===== config.mk =====
export PLATFORM = ihp-sg13g2
export DESIGN_NAME = down_counter_arbiter
export DESIGN_NICKNAME = d
export VERILOG_FILES = /design/src/rtl/down_counter_arbiter.sv
export SDC_FILE = /design/constraint.sdc
export NUM_CORES = 1
export LEC_CHECK = 0
export CAP_MARGIN = 20
export CORE_AREA = 30 30 93 96
export CTS_CLUSTER_SIZE = 5
export DETAILED_ROUTE_END_ITERATION = 10
export DIE_AREA = 0 0 123 126
export DONT_BUFFER_PORTS = 1
export PLACE_DENSITY = 0.67
export SKIP_CTS_REPAIR_TIMING = 1
export SYNTH_ARGS = -nofsm -noshare
export SYNTH_HDL_FRONTEND = slang
export SYNTH_SLANG_ARGS = --single-unit

===== constraint.sdc =====
create_clock -name clk_i -period 2.24 [get_ports clk_i]
set_clock_uncertainty 0.05 [all_clocks]
set_input_delay 0.112 -clock clk_i [delete_from_list [all_inputs] [get_ports clk_i]]
set_output_delay 0.112 -clock clk_i [all_outputs]
set_load 0.005 [all_outputs]

===== src/rtl/down_counter_arbiter.sv =====
// down_counter_arbiter: one shared CNT_W-bit down-counter time-shared between
// NUM_REQ requesters. A round-robin arbiter picks an owner. A four-state FSM
// (IDLE/LOAD/COUNT/DONE) then loads that owner's start value, counts it down
// to zero and pulses the owner's done bit.
// Optional feature macro: DOWN_CNT_PAUSE_EN adds pause_i, which freezes COUNT.
module down_counter_arbiter #(
    parameter int NUM_REQ = 4,
    parameter int CNT_W   = 4
) (
    input  logic                     clk_i,
    input  logic                     reset_i,
    input  logic [NUM_REQ-1:0]       req_i,
    input  logic [NUM_REQ*CNT_W-1:0] load_val_i,
`ifdef DOWN_CNT_PAUSE_EN
    input  logic                     pause_i,
`endif
    output logic [NUM_REQ-1:0]       grant_o,
    output logic [NUM_REQ-1:0]       done_o,
    output logic [CNT_W-1:0]         count_o,
    output logic                     busy_o
);

    localparam int IDX_W = (NUM_REQ > 1) ? $clog2(NUM_REQ) : 1;

    typedef enum logic [1:0] {IDLE, LOAD, COUNT, DONE} state_t;

    state_t             state_q,  state_d;
    logic [NUM_REQ-1:0] grant_q,  grant_d;
    logic [NUM_REQ-1:0] done_q,   done_d;
    logic [CNT_W-1:0]   count_q,  count_d;
    logic               busy_q,   busy_d;
    logic [IDX_W-1:0]   ptr_q,    ptr_d;
    logic [IDX_W-1:0]   winner_q, winner_d;

    logic [CNT_W-1:0]   load_arr [NUM_REQ];
    logic [IDX_W-1:0]   cand_idx [NUM_REQ];
    logic               arb_found;
    logic [IDX_W-1:0]   arb_idx;
    logic               pause_hold;
    logic               owner_req;
    logic [CNT_W-1:0]   sel_load;
    logic [IDX_W-1:0]   ptr_after_winner;

    // Per-requester start values and the rotated search order starting at the pointer.
    for (genvar gi = 0; gi < NUM_REQ; gi++) begin : g_req
        assign load_arr[gi] = load_val_i[gi*CNT_W +: CNT_W];
        assign cand_idx[gi] = IDX_W'((int'(ptr_q) + gi) % NUM_REQ);
    end

`ifdef DOWN_CNT_PAUSE_EN
    assign pause_hold = pause_i;
`else
    assign pause_hold = 1'b0;
`endif

    assign owner_req        = req_i[winner_q];
    assign sel_load         = load_arr[winner_q];
    assign ptr_after_winner = (winner_q == IDX_W'(NUM_REQ - 1)) ? '0 : winner_q + 1'b1;

    // Round-robin pick: first set request at or after the pointer, wrapping.
    always_comb begin
        arb_found = 1'b0;
        arb_idx   = '0;
        for (int k = 0; k < NUM_REQ; k++) begin
            if (!arb_found && req_i[cand_idx[k]]) begin
                arb_found = 1'b1;
                arb_idx   = cand_idx[k];
            end
        end
    end

    // Next-state and registered-output logic for the IDLE/LOAD/COUNT/DONE sequence.
    always_comb begin
        state_d  = state_q;
        grant_d  = grant_q;
        done_d   = '0;
        count_d  = count_q;
        busy_d   = busy_q;
        ptr_d    = ptr_q;
        winner_d = winner_q;
        unique case (state_q)
            IDLE: begin
                if (arb_found) begin
                    winner_d = arb_idx;
                    grant_d  = NUM_REQ'(1) << arb_idx;
                    state_d  = LOAD;
                    busy_d   = 1'b1;
                end
            end
            LOAD: begin
                if (!owner_req) begin
                    // Owner withdrew: release without loading; count keeps its old value.
                    grant_d = '0;
                    state_d = IDLE;
                    busy_d  = 1'b0;
                    ptr_d   = ptr_after_winner;
                end else begin
                    count_d = sel_load;
                    if (sel_load == '0) begin
                        state_d = DONE;
                        done_d  = grant_q;
                    end else begin
                        state_d = COUNT;
                    end
                end
            end
            COUNT: begin
                if (!owner_req) begin
                    grant_d = '0;
                    state_d = IDLE;
                    busy_d  = 1'b0;
                    ptr_d   = ptr_after_winner;
                end else if (!pause_hold) begin
                    // Reaching zero moves to DONE on the same edge, so zero is never passed.
                    if (count_q <= CNT_W'(1)) begin
                        count_d = '0;
                        state_d = DONE;
                        done_d  = grant_q;
                    end else begin
                        count_d = count_q - 1'b1;
                    end
                end
            end
            DONE: begin
                grant_d = '0;
                state_d = IDLE;
                busy_d  = 1'b0;
                ptr_d   = ptr_after_winner;
            end
            default: begin
                grant_d = '0;
                state_d = IDLE;
                busy_d  = 1'b0;
            end
        endcase
    end

    // State and output registers, cleared asynchronously.
    always_ff @(posedge clk_i or posedge reset_i) begin
        if (reset_i) begin
            state_q  <= IDLE;
            grant_q  <= '0;
            done_q   <= '0;
            count_q  <= '0;
            busy_q   <= 1'b0;
            ptr_q    <= '0;
            winner_q <= '0;
        end else begin
            state_q  <= state_d;
            grant_q  <= grant_d;
            done_q   <= done_d;
            count_q  <= count_d;
            busy_q   <= busy_d;
            ptr_q    <= ptr_d;
            winner_q <= winner_d;
        end
    end

    assign grant_o = grant_q;
    assign done_o  = done_q;
    assign count_o = count_q;
    assign busy_o  = busy_q;

endmodule


## After elaboration in Yosys (flattened, before gate mapping)

Cells that the tools add are included.

- Divide/modulo/power cells: 0
- Shift operators: 1
- Reductions and logical operators: 16
- Equal/unequal tests: 9
- Bitwise logic cells: 1
- Add/subtract/negate cells: 5
- Multiplexer cells: 45
- Order comparisons: 7
- Multipliers: 0

Operator list:

| operator | number |
|---|---|
| 4-bit 2-to-1 mux | 11 |
| 2-bit 2-to-1 mux | 10 |
| 4-bit one-hot mux with 2 select lines | 2 |
| 2-bit by 3-bit < comparator with 1-bit output, second input constant | 5 |
| 1-bit 2-to-1 mux | 12 |
| 4-bit one-hot mux with 3 select lines | 1 |
| 1-bit binary-select mux with 2-bit select | 5 |
| 4-bit binary-select mux with 2-bit select | 1 |
| 2-bit != test, second input constant | 4 |
| 2-bit one-hot mux with 4 select lines | 1 |
| 2-bit AND reduction | 4 |
| 2-bit equality test, second input constant | 3 |
| 2-bit by 1-bit adder with 2-bit output, second input constant | 2 |
| 2-bit adder, second input constant | 2 |
| 4-bit by 1-bit less-or-equal comparator with 1-bit output, second input constant | 1 |
| 4-bit zero test | 1 |
| 2-bit one-hot mux with 2 select lines | 1 |
| 2-bit nonzero test | 2 |
| 1-bit by 2-bit left shift with 4-bit output, first input constant | 1 |
| 4-bit by 1-bit subtractor with 4-bit output, second input constant | 1 |
| 3-bit greater-or-equal comparator, second input constant | 1 |
| 1-bit logical AND | 3 |
| 1-bit zero test | 3 |
| 3-bit != test, second input constant | 1 |
| 6 further kinds | 6 |

- RAM bits: 0
- Input bits: 22
- Bits in latches: 0
- Output and inout bits: 13
- Memories: 0
- ROM bits: 0
- Flip-flop bits (word level): 19
- Logic and storage cells: 91

## Depth between registers and ports, before layout

Gate-level depths: netlist of the first run.

- Word-level depth: 15
- Mapped depth: 7
- Mapped depth without buffers: 5

## Least setup slack after synthesis of the first run

OpenSTA, ideal clock, no wires.

- Path type: register to register
- From: reg winner_q[1]
- To: reg grant_q[0], in the netlist grant_o[0]
- Period minus slack after synthesis: 1.196 ns
- Buffers on the path: 2
- Setup slack: 1.044 ns
- Setup time: 0.117 ns
- Required time: 2.073 ns
- Arrival time: 1.029 ns
- Stages on the path, launching flop included: 8
- Path through: dfrbpq_1 -> buf_16 -> mux4_1 -> o21ai_1 -> buf_4 -> o21ai_1 -> nor3_1 -> a21o_1

- Longest elaborated chain between the ends: 4

Ends and longest elaborated chain:

| what | line | text |
|---|---|---|
| start, declared | 33 | `logic [IDX_W-1:0] winner_q, winner_d;` |
| start signal, assigned | 155 | `winner_q <= winner_d;` |
| 1-bit binary-select mux with 2-bit select | 56 | `assign owner_req = req_i[winner_q];` |
| 1-bit 2-to-1 mux (implied by the code) | 56 |  |
| 2-bit != test (no source line) | - |  |
| 2-bit AND reduction (no source line) | - |  |
| end signal, assigned | 150 | `grant_q <= grant_d;` |
| end, declared | 28 | `logic [NUM_REQ-1:0] grant_q, grant_d;` |

No other way between the ends. The select of a mux whose other input is x is not followed.
A chain may end at the register's enable or synchronous reset.

## Final worst setup path of the first run

Ends and elaborated chain as after synthesis.

==> results of run 1 <==
-- logic make-up after synthesis --
kind of cell,after synthesis,share of synthesized area
simple gates,39,0.176
compound gates,26,0.141
buf+inv,14,0.0686
xor+xnor,1,0.00773
mux,6,0.111
flops,19,0.496
-- critical path: stages (launching register included) --
cell      delay, ns
dfrbpq_1       0.30
mux4_1         0.34
o21ai_1        0.19
o21ai_1        0.22
nor3_1         0.14
a21o_1         0.09
-- per-stage QoR --
step	worst slack (ns)	cell area [um^2]	utilization	cells
6_report	0.787	1880	0.469	111
2_1_floorplan	1.04	1880	-	105
5_1_grt	0.653	1880	0.469	111
3_5_place_dp	0.803	1830	0.457	105
3_3_place_gp	0.859	1830	0.457	105
4_1_cts	0.777	1880	0.469	111
-- registers in the layout, summed over array words and instances, names as in the netlist --
| name | count |
|---|---|
| done_o | 4 |
| ptr_q | 2 |
| grant_o | 4 |
| winner_q | 2 |
| state_q | 2 |
| count_o | 4 |
| busy_o | 1 |
-- layout make-up --
class                           instances  share of cell area
Inverter                               11              0.0318
Multi-Input combinational cell         72               0.435
Clock inverter                          1             0.00289
Clock buffer                            5              0.0241
Sequential cell                        19               0.495
Timing Repair Buffer                    3              0.0116
-- routing by layer --
metal	up-vias	track usage	routed length [um]
Metal4	0	0	68
Metal1	404	-	-
Metal3	19	0.0423	1250
Metal2	361	0.0971	2290
Metal5	-	0	0
-- power by group --
part | internal [mW] | switching [mW]
Sequential | 0.638 | 0.112
Combinational | 0.183 | 0.169
Clock | 0.0457 | 0.0687
Total | 0.866 | 0.350
-- synth_stat cells, drive strengths merged --
cell	n	area share
dfrbpq	19	0.50
o21ai	12	0.058
inv	11	0.032
nand2	9	0.035
nor2	9	0.035
a21oi	5	0.024
mux4	5	0.10
nor3	5	0.024
a22oi	4	0.023
and2	4	0.019
nor2b	4	0.019
a21o	3	0.020
buf	3	0.037
nand3	3	0.014
a221oi	2	0.015
nand2b	2	0.0097
mux2	1	0.0097
nand4	1	0.0058
nor4	1	0.0058
or4	1	0.0077
xnor2	1	0.0077
-- path summary, 6_finish.rpt --
| check | to | slack, ns | depth (start not counted) |
|---|---|---|---|
| worst min-delay path | done_o[2] | 0.07 | 1 |
| worst max register to register | grant_o[0] | 0.79 | 5 |
| worst min register to register | done_o[2] | 0.27 | 1 |
| worst max-delay path | grant_o[0] | 0.79 | 5 |
| max in group asynchronous | ptr_q[0] | 1.42 | 4 |
| min in group clk_i | grant_o[1] | 0.14 | 3 |
==> flow_summary_export.csv, run 1 <==
group,metric,value,unit
outcome,run_status,"finished clean",
power,irDropWorstVdd,4.56,mV
worst_setup_path,critPathKind,"flop to flop",
place,gp_congestion,0.502,
logic_synthesis,netlist_instances,105,
sta,fin_crit_sh,0.649,
clock_tree,cts_sinks,19,
clock_tree,cts_root_buf,"buf_2",
sta,layout_min_cycle_time,1.45,ns
grt,grt_max_degree,9,
floorplanning,rows,17,
sta,holdWs,0.0692,ns
detailed_routing,wire_per_inst,32.5,um
clock_tree,cts_max_level,2,
sta,setup_tns,0,ns
grt,grt_usage,0.0331,
sta,worst_slew_pin_slew,0.373,ns
worst_setup_path,end_kind,"flop",
grt,grt_pass1_vias,779,
finish,final_common_cell,"dfrbpq_1",
floorplanning,die_h,126,um
detailed_routing,vias,784,
clock_tree,cts_buffers,5,
finish,diodes,0,
power,power_density,646,nW/um^2
job,cap_violations,0,
logic_synthesis,ys_seq_area_frac,0.496,
clock_tree,clockBufferDepth,2,
sta,drv_fanout,0,
floorplanning,num_tap_cells,0,
sta,slew_headroom,0.851,
finish,regArea,931,um^2
logic_synthesis,synth_area,1880,um^2
finish,multi_input_area,818,um^2
sta,rsz0062_at_grt,"no",
logic_synthesis,syn_area_per_cell,17.9,um^2
detailed_routing,via_per_inst,7.06,
floorplanning,io_pins,35,
floorplanning,coreArea,4010,um^2
logic_synthesis,ys_warn_count,1,
floorplanning,start_util,0.468,
power,leakagePower,140,nW
grt,grt_pass1_wl,5510,um
sta,setup_viol,0,
clock_tree,clk_pin_slew,0.06,ns
finish,nNetsFinal,134,
sta,drv_slew,0,
detailed_routing,drtIter0Drc,55,
place,dp_hpwl,3030,um
detailed_routing,wirelength,3610,um
finish,layout_common_cells,"19 x dfrbpq_1, 12 x inv_1, 12 x o21ai_1",
logic_synthesis,ys_seq_elements,19,
finish,syn2layout_area_growth,0.193,%
finish,layout-drive-gt1-share,0.0450,
detailed_routing,first_pass_iters,4,
grt,antenna_found_initial,0,
worst_setup_path,critPathLaunchType,"flop",
finish,nFillCells,240,
place,portBuffers,0,
logic_synthesis,syn_nets,127,
clock_tree,cts_tree,"built",
detailed_routing,final_antenna_net_count,0,
sta,fmax,688,MHz
logic_synthesis,synth_cell_types,23,
worst_setup_path,cp_max_fo,8,
worst_setup_path,r2r-start,"winner_q[1]",
clock_tree,clk_latency,0.18,ns
worst_setup_path,cp.arrival,1.47,ns
grt,grt-ovfl-total,0,
floorplanning,die_w,123,um
hold_path,hold_class,"primary input to async pin",
sta,hold_violations,0,
power,power,1.22,mW
floorplanning,die_area,15500,um^2
worst_setup_path,cp-startpoint,"winner_q[1]",
worst_setup_path,required,2.26,ns
detailed_routing,drcViolationCount,0,
No activity file was read; power rests on OpenSTA's default activity.
==> run 2, diff against run 1 <==
- clock period: 2.24 -> 1.4 ns (I/O delays scaled with it)
==> run 2 against run 1 <==
Via count is 3.6% lower. Critical endpoint is now done_o[2]. Highest routed layer unchanged. Combinational power is 70% higher. Non-clock buffer count rose by 3. Critical path depth unchanged. Utilization increased by 0.63 points. Final cell count grew 2.7%. Critical path type unchanged. Register-to-register slack got worse by 0.61 ns. Total power grew 62%. Sequential cell count unchanged. Sequential share of layout area down 0.56 points. Sequential power is 57% higher.
==> flow_summary_export.csv, run 2 (synthesis results as in run 1) <==
group,metric,value,unit
outcome,run_status,"finished clean",
detailed_routing,drcViolationCount,0,
floorplanning,die_w,123,um
clock_tree,cts_max_level,2,
worst_setup_path,cp-startpoint,"winner_q[0]",
finish,layout-drive-gt1-share,0.0614,
place,dpl_cell_area,1850,um^2
clock_tree,clk_latency,0.19,ns
worst_setup_path,reg2regPathDepth,5,
sta,holdWs,0.0723,ns
worst_setup_path,cpMaxStageDelayCell,"dfrbpq_2",
power,irDropWorstVdd,7.79,mV
finish,diodes,0,
worst_setup_path,required,1.42,ns
finish,syn2layout_area_growth,1.55,%
detailed_routing,via_per_inst,6.63,
detailed_routing,drtIter0Drc,73,
place,dp_hpwl,3150,um
grt,grt_pass1_wl,5560,um
place,portBuffers,0,
clock_tree,cts_tree,"built",
place,gp_congestion,0.504,
grt,grt_usage,0.0346,
finish,fin_util,0.476,
finish,layout_common_cells,"18 x dfrbpq_1, 12 x inv_1, 12 x o21ai_1",
clock_tree,cts_sinks,19,
worst_setup_path,r2r-end,"done_o[2]",
floorplanning,die_h,126,um
finish,final_common_cell,"dfrbpq_1",
detailed_routing,vias,756,
worst_setup_path,critPathLaunchType,"flop",
detailed_routing,wirelength,3700,um
floorplanning,num_tap_cells,0,
power,power_density,1030,nW/um^2
place,pre_cts_slack,0.128,ns
worst_setup_path,crit_buf_inv,0,
worst_setup_path,ff2ff_setup_slack,0.18,ns
clock_tree,clk_pin_slew,0.06,ns
worst_setup_path,crit_cells,5,
clock_tree,clockBufferDepth,2,
detailed_routing,final_antenna_net_count,0,
worst_setup_path,cpPeakStageDelay,0.27,ns
sta,drv_slew,0,
sta,slew_headroom,0.901,
sta,drv_fanout,0,
sta,worst_slew_pin_slew,0.248,ns
floorplanning,coreArea,4010,um^2
worst_setup_path,cp_max_fo,6,
grt,grt_pass1_vias,771,
detailed_routing,wire_per_inst,32.4,um
grt,antenna_found_initial,0,
worst_setup_path,cp.arrival,1.24,ns
finish,nNetsFinal,137,
sta,setup_viol,0,
worst_setup_path,r2r-start,"winner_q[0]",
detailed_routing,first_pass_iters,4,
sta,hold_violations,0,
worst_setup_path,critPathKind,"flop to flop",
grt,grt-ovfl-total,0,
sta,fmax,821,MHz
floorplanning,io_pins,35,
floorplanning,rows,17,
sta,layout_min_cycle_time,1.22,ns
sta,finalWorstSetupSlack,0.181,ns
job,cap_violations,0,
worst_setup_path,crit_chain,"mux4_1 > nor3_1 > nand4_1 > nand2_1 > and2_1",
finish,final_area,1910,um^2
sta,fin_crit_sh,0.871,
floorplanning,start_util,0.468,
floorplanning,die_area,15500,um^2
power,leakagePower,137,nW
sta,setup_tns,0,ns
hold_path,hold_class,"primary input to flop",
clock_tree,cts_buffers,5,
finish,nFillCells,242,
worst_setup_path,end_kind,"flop",
grt,grt_max_degree,9,
worst_setup_path,cp-endpoint,"done_o[2]",
sta,rsz0062_at_grt,"no",
worst_setup_path,critPathTopFamily,"simple AND/OR/NAND/NOR gates",
clock_tree,cts_root_buf,"buf_2",
-- run 2: changes by cell type in the layout (fill, tap and decap cells not counted), sizes merged --
cell  before  now
buf        8   11
-- run 2: power by group --
part,internal [mW],switching [mW],total [mW]
Sequential,1.02,0.158,1.18
Clock,0.0730,0.112,0.185
Combinational,0.309,0.291,0.600
Total,1.41,0.561,1.97
-- run 2: area by class of cell --
| type | instances | area (um^2) | area share |
|---|---|---|---|
| clock buffer | 5 | 45.4 | 0.0238 |
| sequential | 19 | 933 | 0.489 |
| inverter | 11 | 59.9 | 0.0314 |
| multi-input combinational | 72 | 818 | 0.429 |
| clock inverter | 1 | 5.44 | 0.00285 |
| timing repair buffer | 6 | 45.4 | 0.0238 |
-- run 2: stage by stage --
step / cells / power (mW)
5_1_grt: 114 / 2.11
6_report: 114 / 1.97
3_3_place_gp: 108 / 1.79
3_5_place_dp: 108 / 1.81
4_1_cts: 114 / 1.99
2_1_floorplan: 105 / 1.72
-- run 2: worst min path at each step --
stage | start | endpoint | slack (ns) | cells after the start
global route | req_i[3] | grant_o[1] | 0.07 | 3
global placement | done_o[2] | done_o[2] | 0.19 | 0
floorplan | done_o[0] | done_o[0] | 0.18 | 0
CTS | req_i[3] | grant_o[1] | 0.07 | 3
detailed placement | done_o[3] | done_o[3] | 0.19 | 0
finish | req_i[3] | grant_o[1] | 0.07 | 3
-- run 2: worst register-to-register path, stage delays in order (launching register included) --
cell and delay [ns]:
dfrbpq_2 0.27, mux4_1 0.27, nor3_1 0.13, nand4_1 0.18, nand2_1 0.11, and2_1 0.10
-- run 2: per-layer routing --
| metal | track usage | vias to the layer above | wire length, um |
|---|---|---|---|
| Metal5 | 0 | - | 0 |
| Metal4 | 0 | 0 | 226 |
| Metal3 | 0.0412 | 24 | 1210 |
| Metal2 | 0.106 | 322 | 2260 |
| Metal1 | - | 410 | - |
==> run 3, diff against run 2 <==
- PLACE_DENSITY: 0.67 -> 0.65
==> run 3 against run 2 <==
Critical path type unchanged. Clock power about the same. Die area is the same. Total power increased by 0.57%. Sequential cell count stayed put. Design area unchanged. Wire length up 1.6%. Global-route usage is essentially flat. Final cell count unchanged.
==> flow_summary_export.csv, run 3 (synthesis results as in run 1) <==
group,metric,value,unit
sta,drv_fanout,0,
sta,drv_slew,0,
hold_path,holdPathEnd,"grant_o[1]",
clock_tree,clk_latency,0.19,ns
sta,setup_tns,0,ns
sta,hold_violations,0,
worst_setup_path,critPathTopFamily,"simple AND/OR/NAND/NOR gates",
finish,regArea,934,um^2
detailed_routing,via_per_inst,6.82,
sta,slew_headroom,0.895,
finish,multi_input_area,818,um^2
worst_setup_path,cp.arrival,1.24,ns
grt,gr-usage-metal3,0.0419,
grt,grt_pass1_vias,747,
floorplanning,start_util,0.468,
grt,grt_use_metal2,0.106,
grt,grt_max_degree,9,
grt,grt_pass1_wl,5630,um
grt,grt_usage,0.0349,
place,dp_hpwl,3130,um
worst_setup_path,reg2regPathDepth,5,
finish,nFillCells,244,
sta,fmax,821,MHz
place,portBuffers,0,
worst_setup_path,cpPeakStageDelay,0.27,ns
floorplanning,die_w,123,um
detailed_routing,drcViolationCount,0,
sta,holdWs,0.0829,ns
sta,rsz0062_at_grt,"no",
sta,fin_crit_sh,0.870,
floorplanning,die_area,15500,um^2
detailed_routing,wirelength,3760,um
detailed_routing,final_antenna_net_count,0,
hold_path,hold_start,"req_i[3]",
worst_setup_path,end_kind,"flop",
hold_path,whs_path_depth,3,
finish,diodes,0,
grt,use_metal4,0,
place,place_inst,108,
worst_setup_path,required,1.42,ns
clock_tree,cts_max_level,2,
clock_tree,cts_tree,"built",
clock_tree,clockBufferDepth,2,
clock_tree,cts_sinks,19,
worst_setup_path,crit_buf_inv,0,
sta,setup_viol,0,
floorplanning,die_h,126,um
finish,layout_common_cells,"17 x dfrbpq_1, 12 x inv_1, 12 x o21ai_1",
worst_setup_path,ff2ff_setup_slack,0.18,ns
grt,antenna_found_initial,0,
worst_setup_path,critPathLaunchType,"flop",
detailed_routing,vias,777,
worst_setup_path,r2r-start,"winner_q[0]",
finish,nNetsFinal,137,
worst_setup_path,critPathKind,"flop to flop",
power,power_density,1040,nW/um^2
detailed_routing,drtIter0Drc,46,
finish,syn2layout_area_growth,1.55,%
worst_setup_path,cp_max_fo,6,
worst_setup_path,r2r-end,"done_o[0]",
floorplanning,io_pins,35,
hold_path,hold_class,"primary input to flop",
grt,grt-ovfl-total,0,
worst_setup_path,cpMaxStageDelayCell,"dfrbpq_2",
power,irDropWorstVdd,13.7,mV
worst_setup_path,crit_chain,"mux4_1 > nor3_1 > nand4_1 > nand2_1 > and2_1",
detailed_routing,first_pass_iters,4,
floorplanning,coreArea,4010,um^2
job,cap_violations,0,
place,gp_congestion,0.495,
outcome,run_status,"finished clean",
grt,grt.busiest_layer,"Metal2",
finish,layout-drive-gt1-share,0.0614,
sta,worst_slew_pin_slew,0.264,ns
sta,layout_min_cycle_time,1.22,ns
clock_tree,cts_root_buf,"buf_2",
clock_tree,cts_buffers,5,
clock_tree,clk_pin_slew,0.06,ns
detailed_routing,wire_per_inst,32.9,um
worst_setup_path,crit_cells,5,
floorplanning,num_tap_cells,0,
finish,final_common_cell,"dfrbpq_1",
power,leakagePower,138,nW
finish,fin_cells,114,
floorplanning,rows,17,
[run 3: how the worst max path moves through the flow]
stage | startpoint | endpoint | slack, ns
floorplan | winner_q[1] | grant_o[0] | 0.20
global placement | winner_q[0] | done_o[0] | 0.16
detailed placement | winner_q[0] | done_o[1] | 0.13
CTS | winner_q[0] | done_o[0] | 0.09
global route | winner_q[1] | done_o[0] | 0.05
finish | winner_q[0] | done_o[0] | 0.18
[run 3: through the flow]
step | power [mW] | setup slack (ns) | utilization | area, um^2
after floorplan | 1.72 | 0.204 | - | 1880
after global placement | 1.79 | 0.156 | 0.462 | 1850
after detailed placement | 1.81 | 0.130 | 0.462 | 1850
after CTS | 1.99 | 0.0885 | 0.475 | 1900
after global routing | 2.11 | 0.0485 | 0.476 | 1910
final | 1.98 | 0.182 | 0.476 | 1910
[run 3: tightest hold or removal path, stage by stage]
cell	delay [ns]
a221oi_1	0.03
o21ai_1	0.13
o21ai_1	0.06
[run 3: routing by layer]
metal   routed length, um  share of wire  up-vias
Metal5                  0              0        -
Metal4                148          0.039        0
Metal3               1220           0.33       22
Metal2               2380           0.63      347
Metal1                  -              -      408
[run 3: area by class of cell]
cell class,instances,area share
flip-flops and latches,19,0.490
repair buffers,6,0.0228
inverters,11,0.0314
clock buffers,5,0.0238
clock inverters,1,0.00285
multi-input cells,72,0.429
[run 3: where the power goes]
group | internal, mW | switching [mW]
Sequential | 1.03 | 0.170
Combinational | 0.306 | 0.291
Clock | 0.0731 | 0.112
Total | 1.41 | 0.573
